### src/rtl/irq_pkg.sv
// Shared definitions for the interrupt arbiter slice.
//  - state_t   : handshake FSM encoding (IDLE=0, REQ=1, SERVICE=2); it is
//                exposed through the STATUS register, so the values are fixed.
//  - REG_*     : device register offsets (bus addr[3:2]).
//  - *_DEF     : default source count and id width.
package irq_pkg;

  localparam int N_SRC_DEF = 6;
  localparam int ID_W_DEF  = 3;

  typedef enum logic [1:0] {
    ST_IDLE    = 2'd0,
    ST_REQ     = 2'd1,
    ST_SERVICE = 2'd2
  } state_t;

  localparam logic [1:0] REG_MASK    = 2'd0;
  localparam logic [1:0] REG_PENDING = 2'd1;
  localparam logic [1:0] REG_ID      = 2'd2;
  localparam logic [1:0] REG_STATUS  = 2'd3;

endpackage

### src/rtl/irq_prio_enc.sv
// Lowest-index-wins priority encoder.
// Ports:
//  req   in   N_SRC  request vector, bit 0 has the highest priority
//  id    out  ID_W   index of the lowest set bit (0 when nothing is set)
//  valid out  1      at least one request bit is set
module irq_prio_enc #(
  parameter int N_SRC = 6,
  parameter int ID_W  = 3
) (
  input  logic [N_SRC-1:0] req,
  output logic [ID_W-1:0]  id,
  output logic             valid
);

  // Scan from the top down so the lowest set index is the last one written.
  always_comb begin
    id    = '0;
    valid = 1'b0;
    for (int i = N_SRC - 1; i >= 0; i--) begin
      if (req[i]) begin
        id    = ID_W'(i);
        valid = 1'b1;
      end
    end
  end

endmodule

### src/rtl/irq_arbiter.sv
// Interrupt arbiter: latches rising edges of the device lines as sticky
// pending bits, picks the highest-priority unmasked one and runs the
// request / acknowledge / eret handshake with the controller. State is
// visible and writable through a small four-register device window.
// Ports:
//  clk        in   1      system clock
//  reset      in   1      asynchronous, active-low; clears all state
//  irq_in     in   N_SRC  device interrupt lines, rising edge significant
//  cpu_ie     in   1      CPU global interrupt enable
//  int_ack    in   1      controller is in interrupt entry (1-cycle pulse)
//  int_done   in   1      eret executed (1-cycle pulse)
//  intreq     out  1      registered interrupt request to controller
//  irq_id     out  ID_W   id of the source in service
//  in_service out  1      a source is acknowledged and not yet returned
//  dev_addr   in   2      register select: 0 MASK, 1 PENDING, 2 ID, 3 STATUS
//  dev_we     in   1      register write strobe
//  dev_wdata  in   32     write data
//  dev_rdata  out  32     read data, combinational from dev_addr
module irq_arbiter
  import irq_pkg::*;
#(
  parameter int N_SRC = N_SRC_DEF,
  parameter int ID_W  = ID_W_DEF
) (
  input  logic             clk,
  input  logic             reset,
  input  logic [N_SRC-1:0] irq_in,
  input  logic             cpu_ie,
  input  logic             int_ack,
  input  logic             int_done,
  output logic             intreq,
  output logic [ID_W-1:0]  irq_id,
  output logic             in_service,
  input  logic [1:0]       dev_addr,
  input  logic             dev_we,
  input  logic [31:0]      dev_wdata,
  output logic [31:0]      dev_rdata
);

  state_t           state_reg, state_next;
  logic             intreq_reg;
  logic             in_service_reg, in_service_next;
  logic [ID_W-1:0]  irq_id_reg, irq_id_next;
  logic [N_SRC-1:0] mask_reg, mask_next;
  logic [N_SRC-1:0] pending_reg, pending_next;
  logic [N_SRC-1:0] irq_q_reg;

  logic [N_SRC-1:0] rise;
  logic [N_SRC-1:0] req_vec;
  logic [N_SRC-1:0] ack_clr;
  logic [N_SRC-1:0] w1c;
  logic [ID_W-1:0]  winner_id;
  logic             winner_valid;

  // Only the low N_SRC write-data bits map to register fields.
  logic unused_wdata;
  assign unused_wdata = &{1'b0, dev_wdata[31:N_SRC]};

  assign rise    = irq_in & ~irq_q_reg;
  assign req_vec = pending_reg & mask_reg;

  irq_prio_enc #(
    .N_SRC (N_SRC),
    .ID_W  (ID_W)
  ) u_prio_enc (
    .req   (req_vec),
    .id    (winner_id),
    .valid (winner_valid)
  );

  // Handshake FSM next state. The winner used at acknowledge comes from the
  // registered req_vec, so a source arriving in the ack cycle only becomes
  // pending and never preempts.
  always_comb begin
    state_next      = state_reg;
    in_service_next = in_service_reg;
    irq_id_next     = irq_id_reg;
    ack_clr         = '0;
    case (state_reg)
      ST_IDLE: begin
        if (cpu_ie && (|req_vec)) begin
          state_next = ST_REQ;
        end
      end
      ST_REQ: begin
        // cpu_ie is deliberately not consulted here: the controller gates
        // the request itself, only an empty req_vec withdraws it.
        if (int_ack) begin
          irq_id_next     = winner_id;
          in_service_next = 1'b1;
          state_next      = ST_SERVICE;
          if (winner_valid) begin
            ack_clr = N_SRC'(1) << winner_id;
          end
        end else if (!(|req_vec)) begin
          state_next = ST_IDLE;
        end
      end
      ST_SERVICE: begin
        if (int_done) begin
          in_service_next = 1'b0;
          state_next      = ST_IDLE;
        end
      end
      default: begin
        state_next = ST_IDLE;
      end
    endcase
  end

  // Pending update: clears (software W1C and acknowledge) are applied first
  // and a fresh rising edge is OR-ed in last, so a new edge always survives.
  always_comb begin
    w1c       = '0;
    mask_next = mask_reg;
    if (dev_we && (dev_addr == REG_PENDING)) begin
      w1c = dev_wdata[N_SRC-1:0];
    end
    if (dev_we && (dev_addr == REG_MASK)) begin
      mask_next = dev_wdata[N_SRC-1:0];
    end
    pending_next = (pending_reg & ~(w1c | ack_clr)) | rise;
  end

  always_ff @(posedge clk or negedge reset) begin
    if (!reset) begin
      state_reg      <= ST_IDLE;
      intreq_reg     <= 1'b0;
      in_service_reg <= 1'b0;
      irq_id_reg     <= '0;
      mask_reg       <= '0;
      pending_reg    <= '0;
      irq_q_reg      <= '0;
    end else begin
      state_reg      <= state_next;
      // Registered alongside the state so intreq is a clean flop output.
      intreq_reg     <= (state_next == ST_REQ);
      in_service_reg <= in_service_next;
      irq_id_reg     <= irq_id_next;
      mask_reg       <= mask_next;
      pending_reg    <= pending_next;
      irq_q_reg      <= irq_in;
    end
  end

  always_comb begin
    dev_rdata = '0;
    case (dev_addr)
      REG_MASK:    dev_rdata[N_SRC-1:0] = mask_reg;
      REG_PENDING: dev_rdata[N_SRC-1:0] = pending_reg;
      REG_ID:      dev_rdata[ID_W:0]    = {in_service_reg, irq_id_reg};
      REG_STATUS:  dev_rdata[2:0]       = {state_reg, intreq_reg};
      default:     dev_rdata            = '0;
    endcase
  end

  assign intreq     = intreq_reg;
  assign irq_id     = irq_id_reg;
  assign in_service = in_service_reg;

endmodule

### config.mk
export PLATFORM = asap7
export DESIGN_NAME = irq_arbiter
export DESIGN_NICKNAME = d
export VERILOG_FILES = /design/src/rtl/irq_pkg.sv /design/src/rtl/irq_prio_enc.sv /design/src/rtl/irq_arbiter.sv
export SDC_FILE = /design/constraint.sdc
export NUM_CORES = 1
export LEC_CHECK = 0
export ABC_AREA = 1
export BUFFER_PORTS_ARGS = -buffer_cell BUFx4_ASAP7_75t_R
export CAP_MARGIN = 20
export CORE_ASPECT_RATIO = 0.6
export CORE_UTILIZATION = 47
export CORNER = WC
export CTS_CLUSTER_SIZE = 24
export DETAILED_ROUTE_END_ITERATION = 12
export PLACE_DENSITY_LB_ADDON = 0.3
export SYNTH_ARGS = -nofsm -noshare
export SYNTH_HDL_FRONTEND = slang
export SYNTH_HIERARCHICAL = 1
export SYNTH_MINIMUM_KEEP_SIZE = 0
export SYNTH_SLANG_ARGS = --single-unit
### constraint.sdc
# times in ps, capacitances in fF
create_clock -name clk -period 1230 [get_ports clk]
set_clock_uncertainty 15 [all_clocks]
set_input_delay 246 -clock clk [delete_from_list [all_inputs] [get_ports clk]]
set_output_delay 246 -clock clk [all_outputs]
set_load 2 [all_outputs]
Word level (Yosys, flattened, before mapping)
Cells that the tools add are included.
- output and inout bits: 37
- flip-flop bits (word level): 25
- shift-type cells: 1
- bitwise gates (word level): 7
- equal/unequal tests: 8
- mux-type cells: 27
- reduce and logical (&&, ||, !) cells: 9
- operators with widths (operator ; count):
    2-to-1 mux 6 bit ; 4
    AND 6 bit ; 3
    2-to-1 mux 3 bit ; 6
    NOT 6 bit ; 2
    bitwise OR 6 bit ; 2
    one-hot mux 3 bit (4 select lines) ; 1
    2-to-1 mux 1 bit ; 8
    2-to-1 mux 2 bit ; 4
    equality test 2 x 1 -> 1 bit (second input constant) ; 3
    equality test 2 bit (second input constant) ; 3
    one-hot mux 2 bit (3 select lines) ; 1
    OR reduction 6 bit ; 1
    left shift 1 x 3 -> 6 bit (first input constant) ; 1
    zero test 2 bit ; 2
    != test 2 bit (second input constant) ; 2
    one-hot mux 2 bit (2 select lines) ; 1
    logical AND 1 bit ; 3
    one-hot mux 1 bit (3 select lines) ; 1
    AND reduction 3 bit ; 1
    one-hot mux 1 bit (2 select lines) ; 1
    AND reduction 2 bit ; 1
    nonzero test 2 bit ; 1

Longest topological paths before layout
Gate-level depths: netlist of the first run.
- word-level depth: 15
- mapped depth: 12
- gate-level depth less buffers: 12

Modules after synthesis
Netlist of the first run, hierarchy kept.
- by module, submodules not included (module ; area an instance (um^2) ; sequential area each (um^2) ; cells an instance ; instances):
    irq_arbiter ; 22.278 ; 9.098 ; 177 ; 1
    irq_prio_enc ; 1.196 ; 0.000 ; 14 ; 1

Least setup slack after synthesis of the first run
Ideal clock, no wire load.
- path type: input to output
- from: in dev_addr[0]
- to: out dev_rdata[4]
- arrival: 376.8 ps
- setup slack: 592.2 ps
- stages: 3
- cells stage by stage: INVx1 > NOR2x1 > AO22x1
- longest elaborated chain between the ends: 2
- elaborated cells between the ends (all ways): 3
- classes of those cells: eq/ne (1); mux (1); reduce/logical (1)
- RTL lines (item ; RTL line ; source):
    start: declaration ; irq_arbiter.sv:34 ; input logic [1:0] dev_addr,
    equality test 2 x 1 -> 1 bit or zero test 2 bit (tied branches) ; irq_arbiter.sv:148 ; case (dev_addr)
    one-hot mux 2 bit (2 select lines) * ; irq_arbiter.sv:148 ;
    end: declaration ; irq_arbiter.sv:37 ; output logic [31:0] dev_rdata
Every way passes the cells marked *; elsewhere a longest branch is shown, timed or not.

Final worst setup path of the first run
- from: in dev_addr[0]
- to: out dev_rdata[2]
- longest elaborated chain between the ends: 2
- elaborated cells between the ends (all ways): 5
- classes of those cells: eq/ne (3); mux (1); reduce/logical (1)
- RTL lines (item ; RTL line):
    equality test 2 bit, or another cell as far along ; irq_arbiter.sv:148
    one-hot mux 3 bit (4 select lines) * ; irq_arbiter.sv:148
Marks and branches as above.

==> impl_metrics.yaml, run 1 <==
drt:
  wl_m3_um: 181
  avgViaCountPerCell: 5.64
  routed_wirelength_um: 432
  post-route-drc-count: 0
  drt_first_pass_iters: 3
  wl_per_cell_um: 1.53
  antenna_left: 0
  wl_m4_um: 43
  drt_iter0_drc: 28
  wl_m2_um: 183
  num_vias: 1596
place:
  dpl.hpwl_um: 360
  place_ws_ps: 477
  gp_congestion: 0.520
  port_buffers: 30
finish:
  diodes: 0
  final_util: 0.596
  fin_nets: 292
  area_growth_pct: 18.1
  drive_gt1_frac: 0.204
clock_network:
  clock_latency_ps: 76
  clockBufferDepth: 2
  cts_hold_buf: 0
  cts.htree.levels: 1
  root_buffer: "BUFx2"
  clk_pin_slew_ps: 65
  ctsResizeCount: 0
  cts_tree: "done"
  postCtsSetupRepairBufs: 0
  cts_buffers: 3
  cts.sinks: 24
grt:
  globalRouteOverflowTotal: 0
  grt_max_degree: 25
  track_usage: 0.0660
  grt_pass1_wl_um: 703
  grt_pass1_vias: 1510
sta:
  max_slew_margin: 0.299
  tns_ps: 0
  min_period_ps: 755
  finalHoldViolCount: 0
  fmax_mhz: 1330
  slew_violations: 0
  fin_crit_sh: 0.614
  finalWorstSetupSlack_ps: 475
  finalSetupViolCount: 0
  worstMarginPinSlew_ps: 224
  rsz0062_at_grt: "false"
pwr:
  ir_worst_vdd_mv: 0.934
  p_leak_nw: 240
  power_density_nw_per_um2: 2500
synthesis:
  synth_top_area_share: 0.388
  yosysWarnings: 33
  synth.distinct_cells: 25
  synth_area_per_cell_um2: 0.123
  synth_area_leaders: "DFFASRHQNx1 39%, NAND2x1 9.7%, BUFx2 8.1%"
  yosysSeqAreaShare: 0.388
  synth_seq_cells: 24
  syn_inst: 191
  synth_top_area_cell: "DFFASRHQNx1"
  netlist_area_um2: 23.5
critical_path:
  crit_arrival_ps: 494
  crit_path_frequent_cell: "BUFx4"
  worst-path-buf-inv: 3
  slowest_stage: "NOR2x1"
  path_cells: "BUFx4 > INVx1 > NOR2x1 > AOI22x1 > NAND3x1 > BUFx4"
  required_ps: 969
  startpoint_type: "input pin"
  path_class: "input pin to output pin"
  crit_family: "buffers and inverters"
  critPathMaxStageDelay_ps: 57
  worst_setup_path_end_kind: "output pin"
  cp_max_fo: 8
floorplan:
  start_util: 0.504
  fp.dieW_um: 11.1
  die_area_um2: 83.1
  die_y_um: 7.47
  num_io_pins: 83
  rows: 19
  core_area_um2: 46.5
flow_run:
  cap_viol_max_count: 0
run_status:
  outcome: "completed"
min_path:
  hp-class: "register to register"
-- routing by layer --
layer  GRT usage  share of wire  vias up
M7             0              0        -
M6             0              0        0
M5        0.0217          0.053        0
M4        0.0306           0.10       37
M3         0.114           0.42      100
M2         0.160           0.42      836
M1             -              -      623
-- cell usage in the layout (no fill, tap or decap) --
cell type	netlist	routed
INVx3	0	1
OR3x1	3	3
BUFx4	0	30
INVx2	1	1
OA21x2	6	6
NOR2x1	18	18
DFFASRHQNx1	24	24
NOR2x2	2	2
NAND2x1	26	26
BUFx2	26	3
NAND3x1	3	3
OAI21x1	16	16
AO21x1	3	3
TIELOx1	1	26
AND2x4	1	1
NOR3x1	2	2
AND2x2	3	3
AND3x1	10	10
AOI21x1	4	4
AND3x2	1	1
TIEHIx1	1	24
AO22x1	2	2
OR2x2	2	2
AOI22x1	2	2
INVx1	32	32
-- stage by stage --
step                hold slack [ps]  cell area (µm²)  power [mW]  instances
detailed placement             76.5             27.4      0.0619        279
floorplan                      72.0             25.6      0.0539        239
global placement               76.6             27.4      0.0616        279
global route                   79.3             27.7      0.0723        283
finish                         73.4             27.7      0.0692        283
CTS                            73.7             27.7      0.0697        283
-- area by class of cell --
class / instances / area [µm²]
sequential: 24 / 9.10
inverter: 33 / 1.46
tap: 38 / 1.11
tie: 50 / 2.19
fill: 291 / 18.8
clock buffer: 3 / 0.219
timing repair buffer: 30 / 3.06
clock inverter: 1 / 0.0729
multi-input combinational: 104 / 10.5
-- cells in the mapped netlist, drive strengths merged --
| cell | instances |
|---|---|
| OR2 | 2 |
| INV | 33 |
| AND2 | 4 |
| DFFASRHQN | 24 |
| AOI22 | 2 |
| NOR3 | 2 |
| OR3 | 3 |
| TIEHI | 1 |
| TIELO | 1 |
| AO22 | 2 |
| AO21 | 3 |
| AOI21 | 4 |
| OAI21 | 16 |
| BUF | 28 |
| AND3 | 11 |
| OA21 | 6 |
| NAND2 | 26 |
| NAND3 | 3 |
| NOR2 | 20 |
-- logic make-up after synthesis --
group           synth area share
simple gates               0.288
other cells              0.00373
compound gates             0.160
flops                      0.388
buf+inv                    0.160
-- report_power, final --
part | leakage [nW] | switching, mW | internal [mW]
logic | 174 | 0.0203 | 0.0154
clock network | 3.89 | 0.00566 | 0.00228
registers | 61.7 | 0.00313 | 0.0222
-- worst register-to-register path: stages (launching register included) --
cell and delay [ps]:
DFFASRHQNx1 94, INVx1 28, NAND2x1 23, INVx1 28, INVx1 25, OAI21x1 20
NAND2x1 23, AOI21x1 26, INVx1 40, NOR2x1 33, NAND2x1 24, NOR2x1 24
OAI21x1 29
-- path summary, 6_finish.rpt --
path	cells after the start	slack, ps	startpoint	end
worst max-delay path	6	475	dev_addr[0]	dev_rdata[2]
worst min-delay path	2	73	irq_q_reg[5]	pending_reg[5]
worst max register to register	12	777	pending_reg[3]	pending_reg[1]
worst min register to register	2	73	irq_q_reg[5]	pending_reg[5]
max in group asynchronous	1	1008	reset	irq_id[0]
min in group asynchronous	1	155	reset	irq_q_reg[4]
Power figures use the tool's default switching activity.
==> run 2, diff against run 1 <==
--- a/config.mk
+++ b/config.mk
@@ -5,7 +5,7 @@
 export SDC_FILE = /design/constraint.sdc
 export NUM_CORES = 1
 export LEC_CHECK = 0
-export ABC_AREA = 1
+export ABC_AREA = 0
 export BUFFER_PORTS_ARGS = -buffer_cell BUFx4_ASAP7_75t_R
 export CAP_MARGIN = 20
 export CORE_ASPECT_RATIO = 0.6
==> constraint.sdc (replaced) <==
# times in ps, capacitances in fF
create_clock -name clk -period 755 [get_ports clk]
set_clock_uncertainty 15 [all_clocks]
set_input_delay 151 -clock clk [delete_from_list [all_inputs] [get_ports clk]]
set_output_delay 151 -clock clk [all_outputs]
set_load 2 [all_outputs]
==> impl_metrics.yaml, run 2 <==
run_status:
  outcome: "completed"
finish:
  fin_nets: 263
  mostFrequentLayoutCell: "BUFx4"
  diodes: 0
  fin_area_um2: 25.2
  layout_common_cells: "30 x BUFx4, 26 x TIELOx1, 24 x DFFASRHQNx1, 24 x TIEHIx1, 22 x INVx1"
  multiInputGateArea_um2: 8.44
  area_growth_pct: 18.9
  seq_area_um2: 9.10
  fillers: 232
  drive_gt1_frac: 0.245
clock_network:
  clock_latency_ps: 76
  clk_pin_slew_ps: 69
  root_buffer: "BUFx2"
  cts_tree: "done"
  cts.htree.levels: 1
  clockBufferDepth: 2
  cts_hold_buf: 0
  cts_buffers: 3
  ctsResizeCount: 0
  cts.sinks: 24
  postCtsSetupRepairBufs: 0
critical_path:
  crit_arrival_ps: 367
  required_ps: 589
  cp_max_fo: 8
  startpoint_type: "input pin"
  reg2regPathDepth: 7
  path_class: "input pin to output pin"
  timing.rr.start: "pending_reg[0]"
  worst_setup_path_end_kind: "output pin"
  startpoint: "dev_addr[1]"
synthesis:
  synth_area_per_cell_um2: 0.126
  yosysWarnings: 33
  async_flop_share: 1.00
  synth_ff_type: "DFFASRHQNx1"
  netlist_area_um2: 21.2
  yosysSeqAreaShare: 0.429
  ys_top_cells_by_count: "33 x BUFx2, 24 x DFFASRHQNx1, 22 x INVx1, 15 x NAND2x1, 12 x NOR2x1"
  synth_area_leaders: "DFFASRHQNx1 43%, BUFx2 11%, NAND2x1 6.2%"
  synth_top_area_cell: "DFFASRHQNx1"
  syn_inst: 168
  synth.distinct_cells: 24
  synth_seq_cells: 24
  synth_top_area_share: 0.429
  yosysMostFrequentCell: "BUFx2"
sta:
  tns_ps: 0
  fmax_mhz: 1880
  finalHoldViolCount: 0
  rsz0062_at_grt: "false"
  fin_crit_sh: 0.706
  finalSetupViolCount: 0
  min_period_ps: 533
  slew_violations: 0
  max_slew_margin: 0.493
  worstMarginPinSlew_ps: 162
place:
  place_area_um2: 24.9
  gp_congestion: 0.526
  dpl.hpwl_um: 327
  port_buffers: 30
grt:
  track_usage: 0.0645
  globalRouteOverflowTotal: 0
  grt_pass1_vias: 1312
  grt_max_degree: 25
  grt_pass1_wl_um: 619
min_path:
  hp-class: "input pin to asynchronous set/reset pin"
floorplan:
  core_area_um2: 42.0
  die_area_um2: 76.8
  die_y_um: 7.20
  rows: 18
  start_util: 0.505
  fp.dieW_um: 10.7
  num_io_pins: 83
drt:
  num_vias: 1506
  wl_m3_um: 153
  post-route-drc-count: 0
  wl_per_cell_um: 1.59
  wl_m2_um: 161
  drt_first_pass_iters: 3
  routed_wirelength_um: 400
  antenna_left: 0
  wl_m4_um: 58
  drt_iter0_drc: 22
  avgViaCountPerCell: 5.98
pwr:
  power_density_nw_per_um2: 4100
  p_leak_nw: 213
  ir_worst_vdd_mv: 1.39
flow_run:
  cap_viol_max_count: 0
[run 2: final cells by class]
class	instances	area share
Sequential cell	24	0.361
Tap cell	36	0.0416
Clock buffer	3	0.00868
Multi-Input combinational cell	84	0.335
Tie cell	50	0.0868
Inverter	24	0.0428
Clock inverter	1	0.00289
Timing Repair Buffer	30	0.121
[run 2: power breakdown]
group          total (mW)  switching, mW  internal, mW
Combinational      0.0465         0.0234        0.0230
Sequential         0.0437        0.00812        0.0355
Clock              0.0132        0.00950       0.00372
Total               0.103         0.0410        0.0622
[run 2: metrics by stage]
step | util | power [mW] | std cells | hold WS, ps | setup WS (ps)
after floorplan | - | 0.0801 | 216 | 77.8 | 279
after global placement | 0.593 | 0.0904 | 248 | 78.2 | 221
after detailed placement | 0.593 | 0.0909 | 248 | 78.7 | 223
after CTS | 0.600 | 0.104 | 252 | 58.7 | 222
after global routing | 0.600 | 0.107 | 252 | 51.8 | 205
final | 0.600 | 0.103 | 252 | 57.9 | 222
[run 2: path summary, 6_finish.rpt]
check	endpoint	slack [ps]
worst min register to register	pending_reg[5]	77
min in group clk	irq_q_reg[4]	59
worst min-delay path	mask_reg[4]	58
worst max-delay path	dev_rdata[0]	222
max in group asynchronous	irq_id[1]	630
worst max register to register	pending_reg[4]	282
[run 2: metal layers]
metal,GRT usage,vias up,part of all wire
M7,0,-,0
M6,0,0,0
M5,0.0231,0,0.065
M4,0.0363,32,0.15
M3,0.0966,124,0.38
M2,0.166,778,0.40
M1,-,572,-
[run 2: cells by family (layout without fill, tap and decap cells)]
family                 Yosys count  after routing  synth area share
AOI/OAI and AO/OA               40             40             0.209
and+or+nand+nor                 44             44             0.189
buffers and inverters           58             58             0.169
DFF                             24             24             0.429
other                            2             50           0.00413
[run 2: critical path, stage by stage]
cell     delay, ps
BUFx4           34
INVx1           34
OA211x2         69
AO21x1          35
BUFx4           42
==> run 3, diff against run 2 <==
--- a/config.mk
+++ b/config.mk
@@ -5,11 +5,11 @@
 export SDC_FILE = /design/constraint.sdc
 export NUM_CORES = 1
 export LEC_CHECK = 0
-export ABC_AREA = 0
+export ABC_AREA = 1
 export BUFFER_PORTS_ARGS = -buffer_cell BUFx4_ASAP7_75t_R
 export CAP_MARGIN = 20
 export CORE_ASPECT_RATIO = 0.6
-export CORE_UTILIZATION = 47
+export CORE_UTILIZATION = 44
 export CORNER = WC
 export CTS_CLUSTER_SIZE = 24
 export DETAILED_ROUTE_END_ITERATION = 12
==> constraint.sdc (replaced) <==
# times in ps, capacitances in fF
create_clock -name clk -period 460 [get_ports clk]
set_clock_uncertainty 15 [all_clocks]
set_input_delay 92 -clock clk [delete_from_list [all_inputs] [get_ports clk]]
set_output_delay 92 -clock clk [all_outputs]
set_load 2 [all_outputs]
==> impl_metrics.yaml, run 3 (synthesis results as in run 1) <==
clock_network:
  root_buffer: "BUFx2"
  cts.sinks: 24
  clockBufferDepth: 2
  cts_buffers: 3
  cts.htree.levels: 1
  cts_tree: "done"
  clock_latency_ps: 76
  clk_pin_slew_ps: 69
pwr:
  combPwrFrac: 0.526
  clockPowerShare: 0.115
  switching_share: 0.420
  ir_worst_vdd_mv: 2.77
  p_int_mw: 0.109
  power_mw: 0.189
  p_leak_nw: 255
  power_density_nw_per_um2: 6550
  seq_power_share: 0.359
  power_switching_mw: 0.0792
drt:
  drt_first_pass_iters: 2
  routed_wirelength_um: 437
  antenna_left: 0
  drt_iter0_drc: 25
  post-route-drc-count: 0
  num_vias: 1656
  avgViaCountPerCell: 5.58
  wl_per_cell_um: 1.47
grt:
  globalRouteOverflowTotal: 0
  track_usage: 0.0644
  grt_pass1_wl_um: 722
  grt_pass1_vias: 1585
  grt_max_degree: 25
sta:
  finalHoldViolCount: 0
  tns_ps: 0
  min_period_ps: 444
  worstMarginPinSlew_ps: 106
  fin_crit_sh: 0.965
  rsz0062_at_grt: "false"
  max_slew_margin: 0.668
  fmax_mhz: 2250
  slew_violations: 0
  finalSetupViolCount: 0
finish:
  area_growth_pct: 22.7
  drive_gt1_frac: 0.249
  layout_common_cells: "31 x INVx1, 30 x BUFx4, 26 x NAND2x1, 26 x TIELOx1"
  fin_nets: 304
  fillers: 325
  mostFrequentLayoutCell: "INVx1"
  diodes: 0
critical_path:
  slowest_stage: "DFFASRHQNx1"
  worst_setup_path_end_kind: "output pin"
  critPathMaxStageDelay_ps: 111
  crit_arrival_ps: 337
  path_cells: "INVx1 > AND3x1 > NOR2x1 > NAND2x1 > BUFx4"
  path_class: "register to output pin"
  worst-path-buf-inv: 2
  required_ps: 353
  crit_family: "flip-flops"
  startpoint_type: "register"
  cp_max_fo: 2
place:
  gp_congestion: 0.517
  dpl.hpwl_um: 354
  port_buffers: 30
floorplan:
  die_y_um: 7.66
  core_area_um2: 50.7
  rows: 20
  num_io_pins: 83
  fp.dieW_um: 11.4
  start_util: 0.463
  die_area_um2: 87.5
min_path:
  hp-class: "input pin to asynchronous set/reset pin"
run_status:
  outcome: "completed"
flow_run:
  cap_viol_max_count: 0
-- run 3: cell types whose count changed in the layout (fill, tap and decap cells not counted), moves of 3 or more --
cell,previous run,this run
NAND3x1,0,3
OA211x2,8,0
OAI21x1,2,16
AND2x2,0,3
AO22x1,5,2
OR4x1,7,0
BUFx2,3,15
AND3x1,2,9
NAND2x1,15,26
AO21x1,10,3
INVx1,22,31
NOR2x1,12,18
-- run 3: worst paths after layout --
path / slack (ps) / from / depth (start not counted) / to
max: 16 / irq_id[1] / 5 / dev_rdata[1]
min: 23 / reset / 2 / mask_reg[4]
max reg2reg: 28 / mask_reg[3] / 12 / pending_reg[1]
min reg2reg: 74 / mask_reg[4] / 1 / mask_reg[4]
max in group asynchronous: 371 / reset / 2 / irq_id[1]
min in group clk: 27 / irq_in[1] / 2 / irq_q_reg[1]
-- run 3: repair_timing --
action | in CTS | in global routing
hold buffers | 5 | 2
setup buffers | 1 | 0
endpoints found under the hold margin | 5 | 14
gates resized for setup | 1 | 2
cloned | 0 | 0
setup endpoints to repair | 2 | 2
-- run 3: worst reg2reg max path, stage by stage (launching register included) --
cell	delay, ps
DFFASRHQNx1	94
INVx1	24
NAND2x1	24
INVx1	29
INVx1	25
OAI21x1	21
NAND2x1	20
AOI21x1	28
INVx2	29
NOR2x1	28
NAND2x1	24
NOR2x1	23
OAI21x1	25
-- run 3: metal layers --
layer	global-route usage	vias to the layer above	wire length [µm]
M1	-	647	-
M2	0.158	876	192
M3	0.109	95	176
M4	0.0274	38	38
M5	0.0251	0	29
M6	0	0	0
M7	0	-	0
-- run 3: metrics by stage --
step / hold slack [ps] / utilization / setup slack [ps] / cells / cell area [µm²]
finish: 22.9 / 0.568 / 16.3 / 297 / 28.8
global route: 19.4 / 0.568 / 3.64 / 297 / 28.8
CTS: 0.447 / 0.562 / 8.18 / 295 / 28.5
detailed placement: 76.7 / 0.548 / 23.3 / 285 / 27.8
global placement: 76.3 / 0.548 / 22.8 / 285 / 27.8
floorplan: 48.8 / - / 55.6 / 239 / 25.6
-- run 3: power by group through the flow --
stage / Clock [mW] / Combinational (mW) / Sequential [mW]
2_1_floorplan: 0 / 0.0756 / 0.0682
6_report: 0.0216 / 0.0993 / 0.0678
4_1_cts: 0.0220 / 0.0989 / 0.0680
3_5_place_dp: 0 / 0.0969 / 0.0694
3_3_place_gp: 0 / 0.0963 / 0.0692
5_1_grt: 0.0233 / 0.105 / 0.0688
-- run 3: area by class of cell --
type,count,area [µm²],share of cell area
Multi-Input combinational cell,104,10.6,0.370
Inverter,33,1.47,0.0511
Sequential cell,24,9.10,0.316
Tie cell,50,2.19,0.0759
Clock inverter,1,0.0729,0.00253
Timing Repair Buffer,42,3.94,0.137
Clock buffer,3,0.219,0.00759
Tap cell,40,1.17,0.0405
